--- config.mk ---
export PLATFORM = asap7
export DESIGN_NAME = rs544522_enc_frame_ctrl
export DESIGN_NICKNAME = d
export VERILOG_FILES = /design/src/rtl/rs544522_enc_frame_ctrl.sv
export SDC_FILE = /design/constraint.sdc
export NUM_CORES = 1
export LEC_CHECK = 0
export ABC_AREA = 1
export BUFFER_PORTS_ARGS = -buffer_cell BUFx2_ASAP7_75t_R
export CAP_MARGIN = 20
export CELL_PAD_IN_SITES_DETAIL_PLACEMENT = 0
export CELL_PAD_IN_SITES_GLOBAL_PLACEMENT = 1
export CORE_MARGIN = 2
export CORE_UTILIZATION = 40
export CORNER = WC
export DETAILED_ROUTE_END_ITERATION = 8
export GPL_TIMING_DRIVEN = 0
export PLACE_DENSITY = 0.87
export SETUP_SLACK_MARGIN = 30.0
export SYNTH_ARGS = -nofsm -noshare
export SYNTH_HDL_FRONTEND = slang
export SYNTH_SLANG_ARGS = --single-unit
--- constraint.sdc ---
# times in ps, capacitances in fF
create_clock -name clk_i -period 415 [get_ports clk_i]
set_clock_uncertainty 15 [all_clocks]
set_input_delay 83 -clock clk_i [delete_from_list [all_inputs] [get_ports clk_i]]
set_output_delay 83 -clock clk_i [all_outputs]
set_load 2 [all_outputs]
--- src/rtl/rs544522_enc_frame_ctrl.sv ---
// Frame sequencer for the L-lane RS(544,522) parity core: zero-pad realignment, core handshake, parity hold.
// Optional statistics counters are enabled with the RS_ENC_CTRL_STATS_EN macro.
module rs544522_enc_frame_ctrl #(
  parameter int W  = 10,
  parameter int L  = 7,
  parameter int K  = 522,
  parameter int R  = 22,
  parameter int ZP = 3
) (
  input  logic         clk_i,
  input  logic         rst_ni,
  input  logic         in_valid_i,
  output logic         in_ready_o,
  input  logic         in_last_i,
  input  logic [W-1:0] in_sym_i [0:L-1],
  output logic         core_start_o,
  output logic         core_valid_o,
  output logic         core_last_o,
  output logic [W-1:0] core_blk_o [0:L-1],
  input  logic         core_par_valid_i,
  input  logic [W-1:0] core_par_i [0:R-1],
  output logic         par_valid_o,
  input  logic         par_ready_i,
  output logic [W-1:0] par_o [0:R-1],
  output logic         busy_o,
`ifdef RS_ENC_CTRL_STATS_EN
  output logic [15:0]  frm_cnt_o,
  output logic [15:0]  err_cnt_o,
`endif
  output logic         err_o
);

  localparam int NB  = (K + ZP) / L;
  localparam int LV  = L - ZP;
  localparam int BCW = $clog2(NB);

  localparam logic [1:0] S_IDLE = 2'd0;
  localparam logic [1:0] S_FEED = 2'd1;
  localparam logic [1:0] S_WAIT = 2'd2;
  localparam logic [1:0] S_HOLD = 2'd3;

  if ((K + ZP) % L != 0) begin : g_bad_cfg
    $fatal(1, "rs544522_enc_frame_ctrl: K+ZP must be a multiple of L");
  end

  logic [1:0]     r_state;
  logic [BCW-1:0] r_bc;
  logic           r_err;
  logic           r_core_start;
  logic           r_core_valid;
  logic           r_core_last;
  logic           r_par_valid;
  logic [W-1:0]   r_cr  [0:ZP-1];
  logic [W-1:0]   r_blk [0:L-1];
  logic [W-1:0]   r_par [0:R-1];

  logic           w_accept;
  logic [BCW-1:0] w_idx;
  logic           w_first;
  logic           w_final;
  logic [1:0]     w_state_nxt;
  logic [BCW-1:0] w_bc_nxt;
  logic           w_err_nxt;

  assign in_ready_o = (r_state == S_IDLE) | (r_state == S_FEED);
  assign w_accept   = in_valid_i & in_ready_o;
  // In IDLE the accepted beat is always beat 0, whatever bc holds.
  assign w_idx      = (r_state == S_IDLE) ? {BCW{1'b0}} : r_bc;
  assign w_first    = (w_idx == {BCW{1'b0}});
  assign w_final    = (w_idx == BCW'(NB - 1));

  // Next-state, beat-counter and framing-error decode
  always_comb begin
    w_state_nxt = r_state;
    w_bc_nxt    = r_bc;
    w_err_nxt   = 1'b0;
    case (r_state)
      S_IDLE, S_FEED: begin
        if (w_accept) begin
          if (w_final) begin
            w_state_nxt = S_WAIT;
            w_bc_nxt    = {BCW{1'b0}};
            w_err_nxt   = ~in_last_i;
          end else if (in_last_i) begin
            w_state_nxt = S_IDLE;
            w_bc_nxt    = {BCW{1'b0}};
            w_err_nxt   = 1'b1;
          end else begin
            w_state_nxt = S_FEED;
            w_bc_nxt    = w_idx + BCW'(1);
          end
        end else begin
          w_state_nxt = r_state;
        end
      end
      S_WAIT: begin
        if (core_par_valid_i) begin
          w_state_nxt = S_HOLD;
        end else begin
          w_state_nxt = S_WAIT;
        end
      end
      S_HOLD: begin
        if (par_ready_i) begin
          w_state_nxt = S_IDLE;
        end else begin
          w_state_nxt = S_HOLD;
        end
      end
      default: begin
        w_state_nxt = S_IDLE;
        w_bc_nxt    = {BCW{1'b0}};
      end
    endcase
  end

  // FSM state, beat counter and error pulse
  always_ff @(posedge clk_i or negedge rst_ni) begin
    if (!rst_ni) begin
      r_state <= S_IDLE;
      r_bc    <= {BCW{1'b0}};
      r_err   <= 1'b0;
    end else begin
      r_state <= w_state_nxt;
      r_bc    <= w_bc_nxt;
      r_err   <= w_err_nxt;
    end
  end

  // Realignment: block = {carry, first LV lanes}; carry takes the remaining ZP lanes
  always_ff @(posedge clk_i or negedge rst_ni) begin
    if (!rst_ni) begin
      r_core_start <= 1'b0;
      r_core_valid <= 1'b0;
      r_core_last  <= 1'b0;
      for (int j = 0; j < ZP; j++) r_cr[j] <= {W{1'b0}};
      for (int j = 0; j < L; j++) r_blk[j] <= {W{1'b0}};
    end else if (w_accept) begin
      r_core_start <= w_first;
      r_core_valid <= 1'b1;
      r_core_last  <= w_final;
      for (int j = 0; j < ZP; j++) begin
        r_blk[j] <= w_first ? {W{1'b0}} : r_cr[j];
        r_cr[j]  <= in_sym_i[LV+j];
      end
      for (int j = 0; j < LV; j++) r_blk[ZP+j] <= in_sym_i[j];
    end else begin
      r_core_start <= 1'b0;
      r_core_valid <= 1'b0;
      r_core_last  <= 1'b0;
    end
  end

  // Parity capture from the core and hold until the downstream handshake
  always_ff @(posedge clk_i or negedge rst_ni) begin
    if (!rst_ni) begin
      r_par_valid <= 1'b0;
      for (int i = 0; i < R; i++) r_par[i] <= {W{1'b0}};
    end else if ((r_state == S_WAIT) && core_par_valid_i) begin
      r_par_valid <= 1'b1;
      for (int i = 0; i < R; i++) r_par[i] <= core_par_i[i];
    end else if ((r_state == S_HOLD) && par_ready_i) begin
      r_par_valid <= 1'b0;
    end else begin
      r_par_valid <= r_par_valid;
    end
  end

`ifdef RS_ENC_CTRL_STATS_EN
  logic [15:0] r_frm_cnt;
  logic [15:0] r_err_cnt;

  // Saturating frame and error counters
  always_ff @(posedge clk_i or negedge rst_ni) begin
    if (!rst_ni) begin
      r_frm_cnt <= 16'd0;
      r_err_cnt <= 16'd0;
    end else begin
      if ((r_state == S_HOLD) && par_ready_i && (r_frm_cnt != 16'hFFFF)) begin
        r_frm_cnt <= r_frm_cnt + 16'd1;
      end else begin
        r_frm_cnt <= r_frm_cnt;
      end
      if (w_err_nxt && (r_err_cnt != 16'hFFFF)) begin
        r_err_cnt <= r_err_cnt + 16'd1;
      end else begin
        r_err_cnt <= r_err_cnt;
      end
    end
  end

  assign frm_cnt_o = r_frm_cnt;
  assign err_cnt_o = r_err_cnt;
`endif

  assign core_start_o = r_core_start;
  assign core_valid_o = r_core_valid;
  assign core_last_o  = r_core_last;
  assign core_blk_o   = r_blk;
  assign par_valid_o  = r_par_valid;
  assign par_o        = r_par;
  assign busy_o       = (r_state != S_IDLE);
  assign err_o        = r_err;

endmodule

==> results of run 1 <==
## power by group
| group | switching (µW) | internal, µW |
|---|---|---|
| combinational | 585 | 693 |
| clock | 265 | 317 |
| sequential | 118 | 908 |
## worst max-delay path: stages, from the launching register on
cell,delay (ps)
DFFASRHQNx1_ASAP7_75t_R,95
BUFx6f_ASAP7_75t_R,41
INVx6_ASAP7_75t_R,12
AND3x4_ASAP7_75t_R,45
BUFx12f_ASAP7_75t_R,37
BUFx12f_ASAP7_75t_R,29
BUFx12f_ASAP7_75t_R,30
BUFx12f_ASAP7_75t_R,28
NOR2x2_ASAP7_75t_R,16
AO21x1_ASAP7_75t_R,35
## through the flow
stage	setup TNS, ps	util (%)	total power (µW)	instance area, µm²
2_1_floorplan	0	-	1590	241
3_3_place_gp	-247695	54.1	1930	289
3_5_place_dp	-3411	54.5	1930	291
4_1_cts	-254	67.5	2630	360
5_1_grt	-1577	71.3	2970	381
6_report	-221	71.3	2890	381
## cells in the mapped netlist, drive strengths merged
| cell | count | area (µm²) |
|---|---|---|
| AND2 | 8 | 0.875 |
| AND3 | 70 | 6.24 |
| AO21 | 295 | 25.8 |
| AO22 | 1 | 0.131 |
| AOI21 | 7 | 0.816 |
| AOI211 | 2 | 0.350 |
| BUF | 83 | 8.62 |
| DFFASRHQN | 334 | 127 |
| INV | 341 | 15.0 |
| NAND2 | 39 | 3.47 |
| NAND3 | 1 | 0.160 |
| NOR2 | 266 | 25.0 |
| OA21 | 30 | 3.06 |
| OAI21 | 7 | 0.816 |
| OAI22 | 3 | 0.437 |
| OR3 | 7 | 0.612 |
| TIEHI | 1 | 0.0437 |
## area by class of cell
type / instances / area share, %
flip-flops and latches: 334 / 33.2
repair buffers: 1387 / 30.5
multi-input cells: 736 / 20.9
plain buffers: 83 / 4.02
inverters: 341 / 3.98
tie cells: 334 / 3.84
clock buffers: 32 / 2.11
well taps: 170 / 1.30
clock inverters: 3 / 0.126
## what timing repair did
| item | 4_1_cts | 5_1_grt |
|---|---|---|
| gates cloned | 42 | 0 |
| setup endpoints to repair | 555 | 586 |
| hold endpoints to repair | 344 | 0 |
| hold buffers | 522 | 0 |
| pin swaps | 53 | 20 |
| setup buffers | 20 | 206 |
## metal layers
layer / wire [µm] / vias to the layer above / GRT usage, %
M7: 0 / - / 0
M6: 1 / 0 / 0
M5: 637 / 6 / 4.37
M4: 1360 / 471 / 5.12
M3: 4310 / 2275 / 26.0
M2: 2490 / 11500 / 25.2
M1: - / 7650 / -
## state kept, by name, summed over array words and instances (netlist names)
register	count
r_bc	7
core_start_o	1
r_state	2
par_valid_o	1
core_blk_o	70
par_o	220
core_valid_o	1
r_cr	30
err_o	1
core_last_o	1
## placed cells by master, fill, tap and decap left out, types with 36 or more instances in the layout
cell type	count
INVx1_ASAP7_75t_R	334
TIEHIx1_ASAP7_75t_R	334
NOR2x2_ASAP7_75t_R	229
NOR2x1_ASAP7_75t_R	37
AND3x1_ASAP7_75t_R	68
AO21x1_ASAP7_75t_R	294
BUFx12f_ASAP7_75t_R	87
NAND2x1_ASAP7_75t_R	36
DFFASRHQNx1_ASAP7_75t_R	334
BUFx3_ASAP7_75t_R	238
BUFx2_ASAP7_75t_R	1107
## final timing paths
check / from / to / slack (ps) / depth (start not counted)
max: r_state[1] / par_o[161] / -17 / 9
min: in_sym_i[38] / core_blk_o[8] / 11 / 4
max reg2reg: r_state[1] / par_o[161] / -17 / 9
min reg2reg: r_bc[4] / r_bc[4] / 75 / 1
max in group asynchronous: rst_ni / par_o[218] / 174 / 6
min in group asynchronous: rst_ni / par_o[92] / 14 / 4
## logic make-up after synthesis
kind of cell | after synthesis | share of synthesized area [%]
AOI/OAI and AO/OA | 345 | 14.4
buffers and inverters | 424 | 10.8
DFF | 334 | 58.1
other | 1 | 0.0201
and+or+nand+nor | 391 | 16.7
==> run metrics, run 1 <==
maximum resistive drop on vdd 0.00352 V; RD Place Congestion 0.598; synthesized area per cell 0.146 µm²; count of endpoints failing setup in the final report 57; number of vias per cell 6.40; number of warning messages in the yosys log 1; share of the yosys chip area belonging to registers 58.1%; via count of the first global-routing pass 19.4k; routed vias 21.9k; starting density of the core 40.8%; GRT Util Overall 12.4%; Routed Wire Length 8800 µm; CTS sink count 334; Cell Count, Final, Fillers Out 3420; final-stage net count 3533; Pleak 4.73 µW; maximum clock path buffer count 3; required time of the critical path 494 ps; detailed placement HPWL 5450 µm; Routed Antenna Nets 0; storage element area 127 µm²; path type of the worst min-delay path in -> reg; clock latency of the later-clocked register in the worst-skew pair 131 ps; number of buffers created by CTS 20; relative area change from synthesis to final layout 74.7%; first-pass iteration count of the detailed router 4; placed insts 2595; final hold violations 0; multi-input logic area 79.6 µm²; measured slew at the worst slew-check pin 122 ps; critical path startpoint category register; final critical-path required period 432 ps; type of element capturing the critical path register; max-capacitance violation count 0; number of register bits inferred by synthesis 334; final-report max-slew violation count 0; fin crit share 104%; CTS clk-pin slew, worst paths 27 ps; Port Buf Inserts 592; post-route worst hold slack 10.9 ps; count of standard-cell rows 85; htree depth 1; RSZ-0062 raised after global routing yes; num ports 593; Place WS -25.2 ps; die area 748 µm²; violations in the final reports negative setup slack; run status finished, violations left; count of distinct cell types in the synthesized netlist 29; global-route wire length before repair 11600 µm; height of the die 27.3 µm; post-route worst setup slack -16.6 ps; Worst Path Arrival 511 ps; placeable core region 534 µm²; number of fillers in the final layout 2067; largest fanout on the critical path 6; ratio of cells with drive above 1 in the final layout 54.9%; power density over the cells 7590 nW/µm²; grt ovf 0; CTS tree built; count of mapped cells out of synthesis 1495; total standard cell area after synthesis 218 µm²; Worst Setup Path Type reg -> reg; starting DRC count in detailed routing 549; fmax 2320 MHz; worst-case headroom to the max-slew limit 61.9%; number of DRC violations after detailed routing 0; number of diodes 0; Clk Tree Root Cell BUFx8_ASAP7_75t_R; maximum number of pins on one net before global-route repair 67; die width 27.3 µm; Routed wire per std cell 2.57 µm
(Power assumes the default switching activity.)
==> run 2, diff against run 1 <==
--- a/config.mk
+++ b/config.mk
@@ -10,11 +10,12 @@
 export CAP_MARGIN = 20
 export CELL_PAD_IN_SITES_DETAIL_PLACEMENT = 0
 export CELL_PAD_IN_SITES_GLOBAL_PLACEMENT = 1
-export CORE_MARGIN = 2
+export CORE_MARGIN = 1
 export CORE_UTILIZATION = 40
 export CORNER = WC
 export DETAILED_ROUTE_END_ITERATION = 8
 export GPL_TIMING_DRIVEN = 0
+export HOLD_SLACK_MARGIN = 6.0
 export PLACE_DENSITY = 0.87
 export SETUP_SLACK_MARGIN = 30.0
 export SYNTH_ARGS = -nofsm -noshare
==> constraint.sdc (replaced) <==
# times in ps, capacitances in fF
create_clock -name clk_i -period 485 [get_ports clk_i]
set_clock_uncertainty 15 [all_clocks]
set_input_delay 97 -clock clk_i [delete_from_list [all_inputs] [get_ports clk_i]]
set_output_delay 97 -clock clk_i [all_outputs]
set_load 2 [all_outputs]
==> run 2 against run 1 <==
Against the previous run:
- the run now ends clean
- clock-buffer cell count fell by 3
- total power fell by 26%
- largest power group is now registers
- utilization fell by 11 points
- non-clock buffer count fell by 325
- sequential cell count did not move
- via count fell by 13%
- clock power fell by 16%
- critical path type unchanged
- sequential share of layout area rose by 5.7 points
- worst setup slack improved by 54 ps
- worst hold slack improved by 0.39 ps
- combinational power fell by 41%
- sequential power fell by 14%
==> run metrics, run 2 (synthesis gave the netlist of run 1 again) <==
maximum clock path buffer count 3; GRT Util Overall 11.6%; final critical-path required period 448 ps; die area 642 µm²; leading cell type in the layout, fill and taps excluded BUFx2_ASAP7_75t_R; die width 25.3 µm; post-route worst hold slack 11.3 ps; biggest cell delay along the critical path 93 ps; relative area change from synthesis to final layout 49.2%; number of diodes 0; number of buffers created by CTS 20; Routed Wire Length 6440 µm; number of flip-flops in the largest register 220; Logic pwr share 35.4%; critical path startpoint category register; number of vias per cell 6.17; fmax 2230 MHz; Worst Setup Path Type reg -> reg; setup TNS after final layout 0 ps; Routed wire per std cell 2.08 µm; Worst Path Arrival 524 ps; starting density of the core 40.3%; measured slew at the worst slew-check pin 176 ps; starting DRC count in detailed routing 314; CTS sink count 334; clock latency of the later-clocked register in the worst-skew pair 130 ps; routed vias 19.1k; count of endpoints failing setup in the final report 0; path type of the worst min-delay path in -> reg; fin crit share 92.4%; Pleak 3.16 µW; RSZ-0062 raised after global routing yes; via count of the first global-routing pass 17.9k; global-route wire length before repair 9630 µm; final-report max-slew violation count 0; share of total power in the clock network 23.0%; ratio of cells with drive above 1 in the final layout 42.8%; Power Total 2140 µW; crit path max-delay cell type DFFASRHQNx1_ASAP7_75t_R; num ports 593; placeable core region 540 µm²; height of the die 25.3 µm; max-capacitance violation count 0; count of standard-cell rows 86; CTS tree built; type of element capturing the critical path register; Seq pwr share 41.6%; required time of the critical path 561 ps; Clk Tree Root Cell BUFx8_ASAP7_75t_R; first-pass iteration count of the detailed router 4; detailed placement HPWL 4710 µm; run status complete, no violations; htree depth 1; power density over the cells 6570 nW/µm²; final hold violations 0; largest fanout on the critical path 10; cell mode on critical path BUFx6f_ASAP7_75t_R; worst-case headroom to the max-slew limit 44.9%; CTS clk-pin slew, worst paths 23 ps; Port Buf Inserts 592; number of DRC violations after detailed routing 0; RD Place Congestion 0.603; grt ovf 0; number of fillers in the final layout 2480; maximum resistive drop on vdd 0.00287 V; commonest cells after routing, fill and taps aside BUFx2_ASAP7_75t_R (1095), INVx1_ASAP7_75t_R (338), DFFASRHQNx1_ASAP7_75t_R (334), TIEHIx1_ASAP7_75t_R (334), AO21x1_ASAP7_75t_R (294); internal power consumption 1430 µW; Switching Share 32.7%; Critical Path, Cell by Cell BUFx6f -> INVx3 -> AND3x4 -> BUFx6f -> BUFx3 -> BUFx2 -> AO21x1; switching power 699 µW; Routed Antenna Nets 0; final-stage net count 3208; maximum number of pins on one net before global-route repair 73
[run 2: cell count changes in the layout (fill, tap and decap cells not counted), sizes merged]
cell	previous run	this run
CKINVDC	1	0
BUF	1502	1174
INV	343	347
[run 2: power by group through the flow]
| stage | clock [µW] | combinational (µW) | sequential, µW |
|---|---|---|---|
| floorplan | 0 | 432 | 881 |
| global placement | 0 | 688 | 901 |
| detailed placement | 0 | 696 | 896 |
| CTS | 496 | 746 | 886 |
| global route | 515 | 792 | 897 |
| finish | 491 | 757 | 888 |
[run 2: area by class of cell]
cell class                 count  area (µm²)  share of cell area, %
sequential                   334         127                   38.9
timing repair buffer        1062        79.4                   24.4
multi-input combinational    736        67.8                   20.8
inverter                     341        15.0                   4.61
tie                          334        14.6                   4.49
buffer                        83        8.65                   2.66
clock buffer                  29        7.74                   2.38
tap                          172        5.02                   1.54
clock inverter                 6       0.496                  0.152
[run 2: worst max-delay path: cells and delay by family (launching register included)]
kind            cells  cell delay (ps)
buf+inv             5              212
simple gates        1               42
compound gates      1               39
flops               1               93
[run 2: layer usage]
metal | track usage (%) | wire, µm | part of all wire (%) | vias up
M7 | 0 | 0 | 0 | -
M6 | 0 | 0 | 0 | 2
M5 | 3.47 | 348 | 5.4 | 2
M4 | 4.72 | 981 | 15 | 354
M3 | 23.5 | 3050 | 47 | 1731
M2 | 25.3 | 2060 | 32 | 10000
M1 | - | - | - | 7000
[run 2: final timing paths]
kind | from | depth (start not counted) | end | slack, ps
min in group asynchronous | rst_ni | 4 | par_o[104] | 26
max in group asynchronous | rst_ni | 6 | par_o[211] | 220
min | core_par_i[15] | 3 | par_o[15] | 11
max reg2reg | r_state[1] | 7 | par_o[143] | 37
min reg2reg | par_valid_o | 1 | par_valid_o | 69
max | r_state[1] | 7 | par_o[143] | 37
[run 2: repair_timing]
action / CTS / global route
hold buffers: 418 / 45
setup buffers: 2 / 0
pin swaps: 1 / 0
cloned: 0 / 0
setup endpoints to repair: 195 / 77
endpoints found under the hold margin: 340 / 45
[run 2: metrics by stage]
stage	setup slack [ps]	utilization, %	area [µm²]	instances
2_1_floorplan	70.4	-	233	1828
3_3_place_gp	-712	52.0	281	2592
3_5_place_dp	2.09	52.4	283	2597
4_1_cts	32.4	59.6	322	3052
5_1_grt	22.0	60.2	325	3097
6_report	36.9	60.2	325	3097
==> run 3, diff against run 2 <==
--- a/config.mk
+++ b/config.mk
@@ -13,10 +13,12 @@
 export CORE_MARGIN = 1
 export CORE_UTILIZATION = 40
 export CORNER = WC
+export CTS_BUF_LIST = BUFx8_ASAP7_75t_R
 export DETAILED_ROUTE_END_ITERATION = 8
 export GPL_TIMING_DRIVEN = 0
 export HOLD_SLACK_MARGIN = 6.0
 export PLACE_DENSITY = 0.87
+export REMOVE_ABC_BUFFERS = 1
 export SETUP_SLACK_MARGIN = 30.0
 export SYNTH_ARGS = -nofsm -noshare
 export SYNTH_HDL_FRONTEND = slang
==> constraint.sdc (replaced) <==
# times in ps, capacitances in fF
create_clock -name clk_i -period 470 [get_ports clk_i]
set_clock_uncertainty 15 [all_clocks]
set_input_delay 94 -clock clk_i [delete_from_list [all_inputs] [get_ports clk_i]]
set_output_delay 94 -clock clk_i [all_outputs]
set_load 2 [all_outputs]
==> run 3 against run 2 <==
Against the previous run:
- the flow now finishes with violations (negative setup slack)
- largest power group unchanged
- via count decreased by 1.4%
- worst hold slack better by 2.4 ps
- clock-buffer cell count up 24
- final cell count shrank 2.0%
- register-to-register slack got worse by 44 ps
- combinational power grew 4.6%
- critical path depth up 4
- first-iteration DRC count is 25% higher
- global-route usage is essentially flat
- maximum frequency decreased by 6.2%
- worst setup slack got worse by 44 ps
- largest cell class unchanged
==> run metrics, run 3 (synthesis gave the netlist of run 1 again) <==
count of standard-cell rows 86; critical path buffer and inverter count 8; die width 25.3 µm; worst-case headroom to the max-slew limit 54.6%; via count of the first global-routing pass 17.5k; largest fanout on the critical path 9; CTS tree built; post-route worst setup slack -7.52 ps; number of DRC violations after detailed routing 0; final-report max-slew violation count 0; cell mode on critical path BUFx16f_ASAP7_75t_R; clock latency of the later-clocked register in the worst-skew pair 120 ps; Port Buf Inserts 592; maximum resistive drop on vdd 0.00241 V; register-to-register setup slack -8 ps; type of element capturing the critical path register; Clk Tree Root Cell BUFx8_ASAP7_75t_R; maximum clock path buffer count 3; Worst R2R Start r_state[1]; run status finished, violations left; num ports 593; Worst Path Arrival 553 ps; measured slew at the worst slew-check pin 145 ps; die area 642 µm²; starting DRC count in detailed routing 391; post-route worst hold slack 13.7 ps; leading cell type in the layout, fill and taps excluded BUFx2_ASAP7_75t_R; power density over the cells 6790 nW/µm²; violations in the final reports negative setup slack; htree depth 2; ratio of cells with drive above 1 in the final layout 43.9%; count of endpoints failing setup in the final report 31; fin crit share 102%; number of diodes 0; required time of the critical path 546 ps; routed vias 18.8k; placeable core region 540 µm²; max-capacitance violation count 0; utilization of the core after routing 61.9%; number of flip-flops in the largest register 220; Pleak 3.62 µW; fmax 2090 MHz; Routed Wire Length 6490 µm; RD Place Congestion 0.601; final critical-path required period 478 ps; Critical Path, Cell by Cell BUFx6f -> INVx8 -> AND3x4 -> BUFx16f -> BUFx16f -> BUFx16f -> BUFx16f -> BUFx16f -> BUFx16f -> NOR2x1 -> AO21x1; dominant delay contributor by cell family on the critical path buffers and inverters; crit path max-delay cell type DFFASRHQNx1_ASAP7_75t_R; CTS clk-pin slew, worst paths 22 ps; RSZ-0062 raised after global routing yes; setup TNS after final layout -64.9 ps; first-pass iteration count of the detailed router 4; endpoint of the worst hold path par_o[1]; Worst Setup Path Type reg -> reg; detailed placement HPWL 4270 µm; critical path startpoint category register; global-route wire length before repair 9570 µm; height of the die 25.3 µm; GRT Util Overall 11.6%; worst hold start core_par_i[1]; Routed Antenna Nets 0; commonest cells after routing, fill and taps aside BUFx2_ASAP7_75t_R (943), INVx1_ASAP7_75t_R (350), DFFASRHQNx1_ASAP7_75t_R (334), TIEHIx1_ASAP7_75t_R (334), AO21x1_ASAP7_75t_R (294); final-stage net count 3127; Routed wire per std cell 2.14 µm; CTS sink count 334; grt ovf 0; path type of the worst min-delay path in -> reg; final hold violations 0; Crit Reg-Reg Endpoint par_o[217]; relative area change from synthesis to final layout 53.3%; WHS Path Cells 3; length in cells of the worst reg-to-reg path 11; number of fillers in the final layout 2346; number of buffers created by CTS 43; maximum number of pins on one net before global-route repair 70; biggest cell delay along the critical path 93 ps; number of vias per cell 6.21; starting density of the core 40.3%
## run 3: area by class of cell
type | count | area, µm² | share of cell area [%]
flip-flops and latches | 334 | 127 | 37.9
repair buffers | 1037 | 89.3 | 26.7
multi-input cells | 740 | 73.1 | 21.9
inverters | 341 | 15.1 | 4.53
tie cells | 334 | 14.6 | 4.37
clock buffers | 53 | 9.27 | 2.77
well taps | 172 | 5.02 | 1.50
clock inverters | 23 | 1.24 | 0.371
## run 3: how the worst max path moves through the flow
stage / start / end / slack, ps / cells after the start
floorplan: r_state[1] / r_state[0] / -821 / 5
global placement: r_state[1] / par_o[136] / -1058 / 4
detailed placement: r_state[1] / par_o[104] / -215 / 10
CTS: r_state[1] / par_o[218] / -0.8 / 11
global route: r_state[1] / par_o[48] / -16 / 11
finish: r_state[1] / par_o[217] / -8 / 11
## run 3: power breakdown
group / total [µW] / switching (µW) / leakage (µW) / internal, µW
combinational: 792 / 371 / 2.62 / 418
clock: 548 / 241 / 0.189 / 307
sequential: 931 / 129 / 0.812 / 802
## run 3: repair_timing
action / CTS / global route
pin swaps: 5 / 1
hold buffers: 291 / 46
setup endpoints to repair: 302 / 246
hold endpoints to repair: 332 / 50
gates cloned: 29 / 7
setup buffers: 23 / 20
## run 3: stage by stage
stage	area, µm²	setup slack, ps	cells	power (µW)
floorplan	224	-821	1745	1350
global placement	272	-1058	2509	1640
detailed placement	281	-215	2542	1640
CTS	324	-0.779	2961	2240
global route	334	-16.3	3034	2350
finish	334	-7.52	3034	2270
## run 3: tightest hold or removal path: cells and delay by family
| kind | cells | cell delay (ps) |
|---|---|---|
| buf+inv | 2 | 49 |
| compound gates | 1 | 30 |
## run 3: per-layer routing
layer,vias to the layer above,track usage (%),wire length (µm)
M4,384,6.11,1140
M2,9849,25.4,2000
M3,1748,22.4,3030
M5,2,3.26,318
M7,-,0,0
M6,0,0,0
M1,6861,-,-
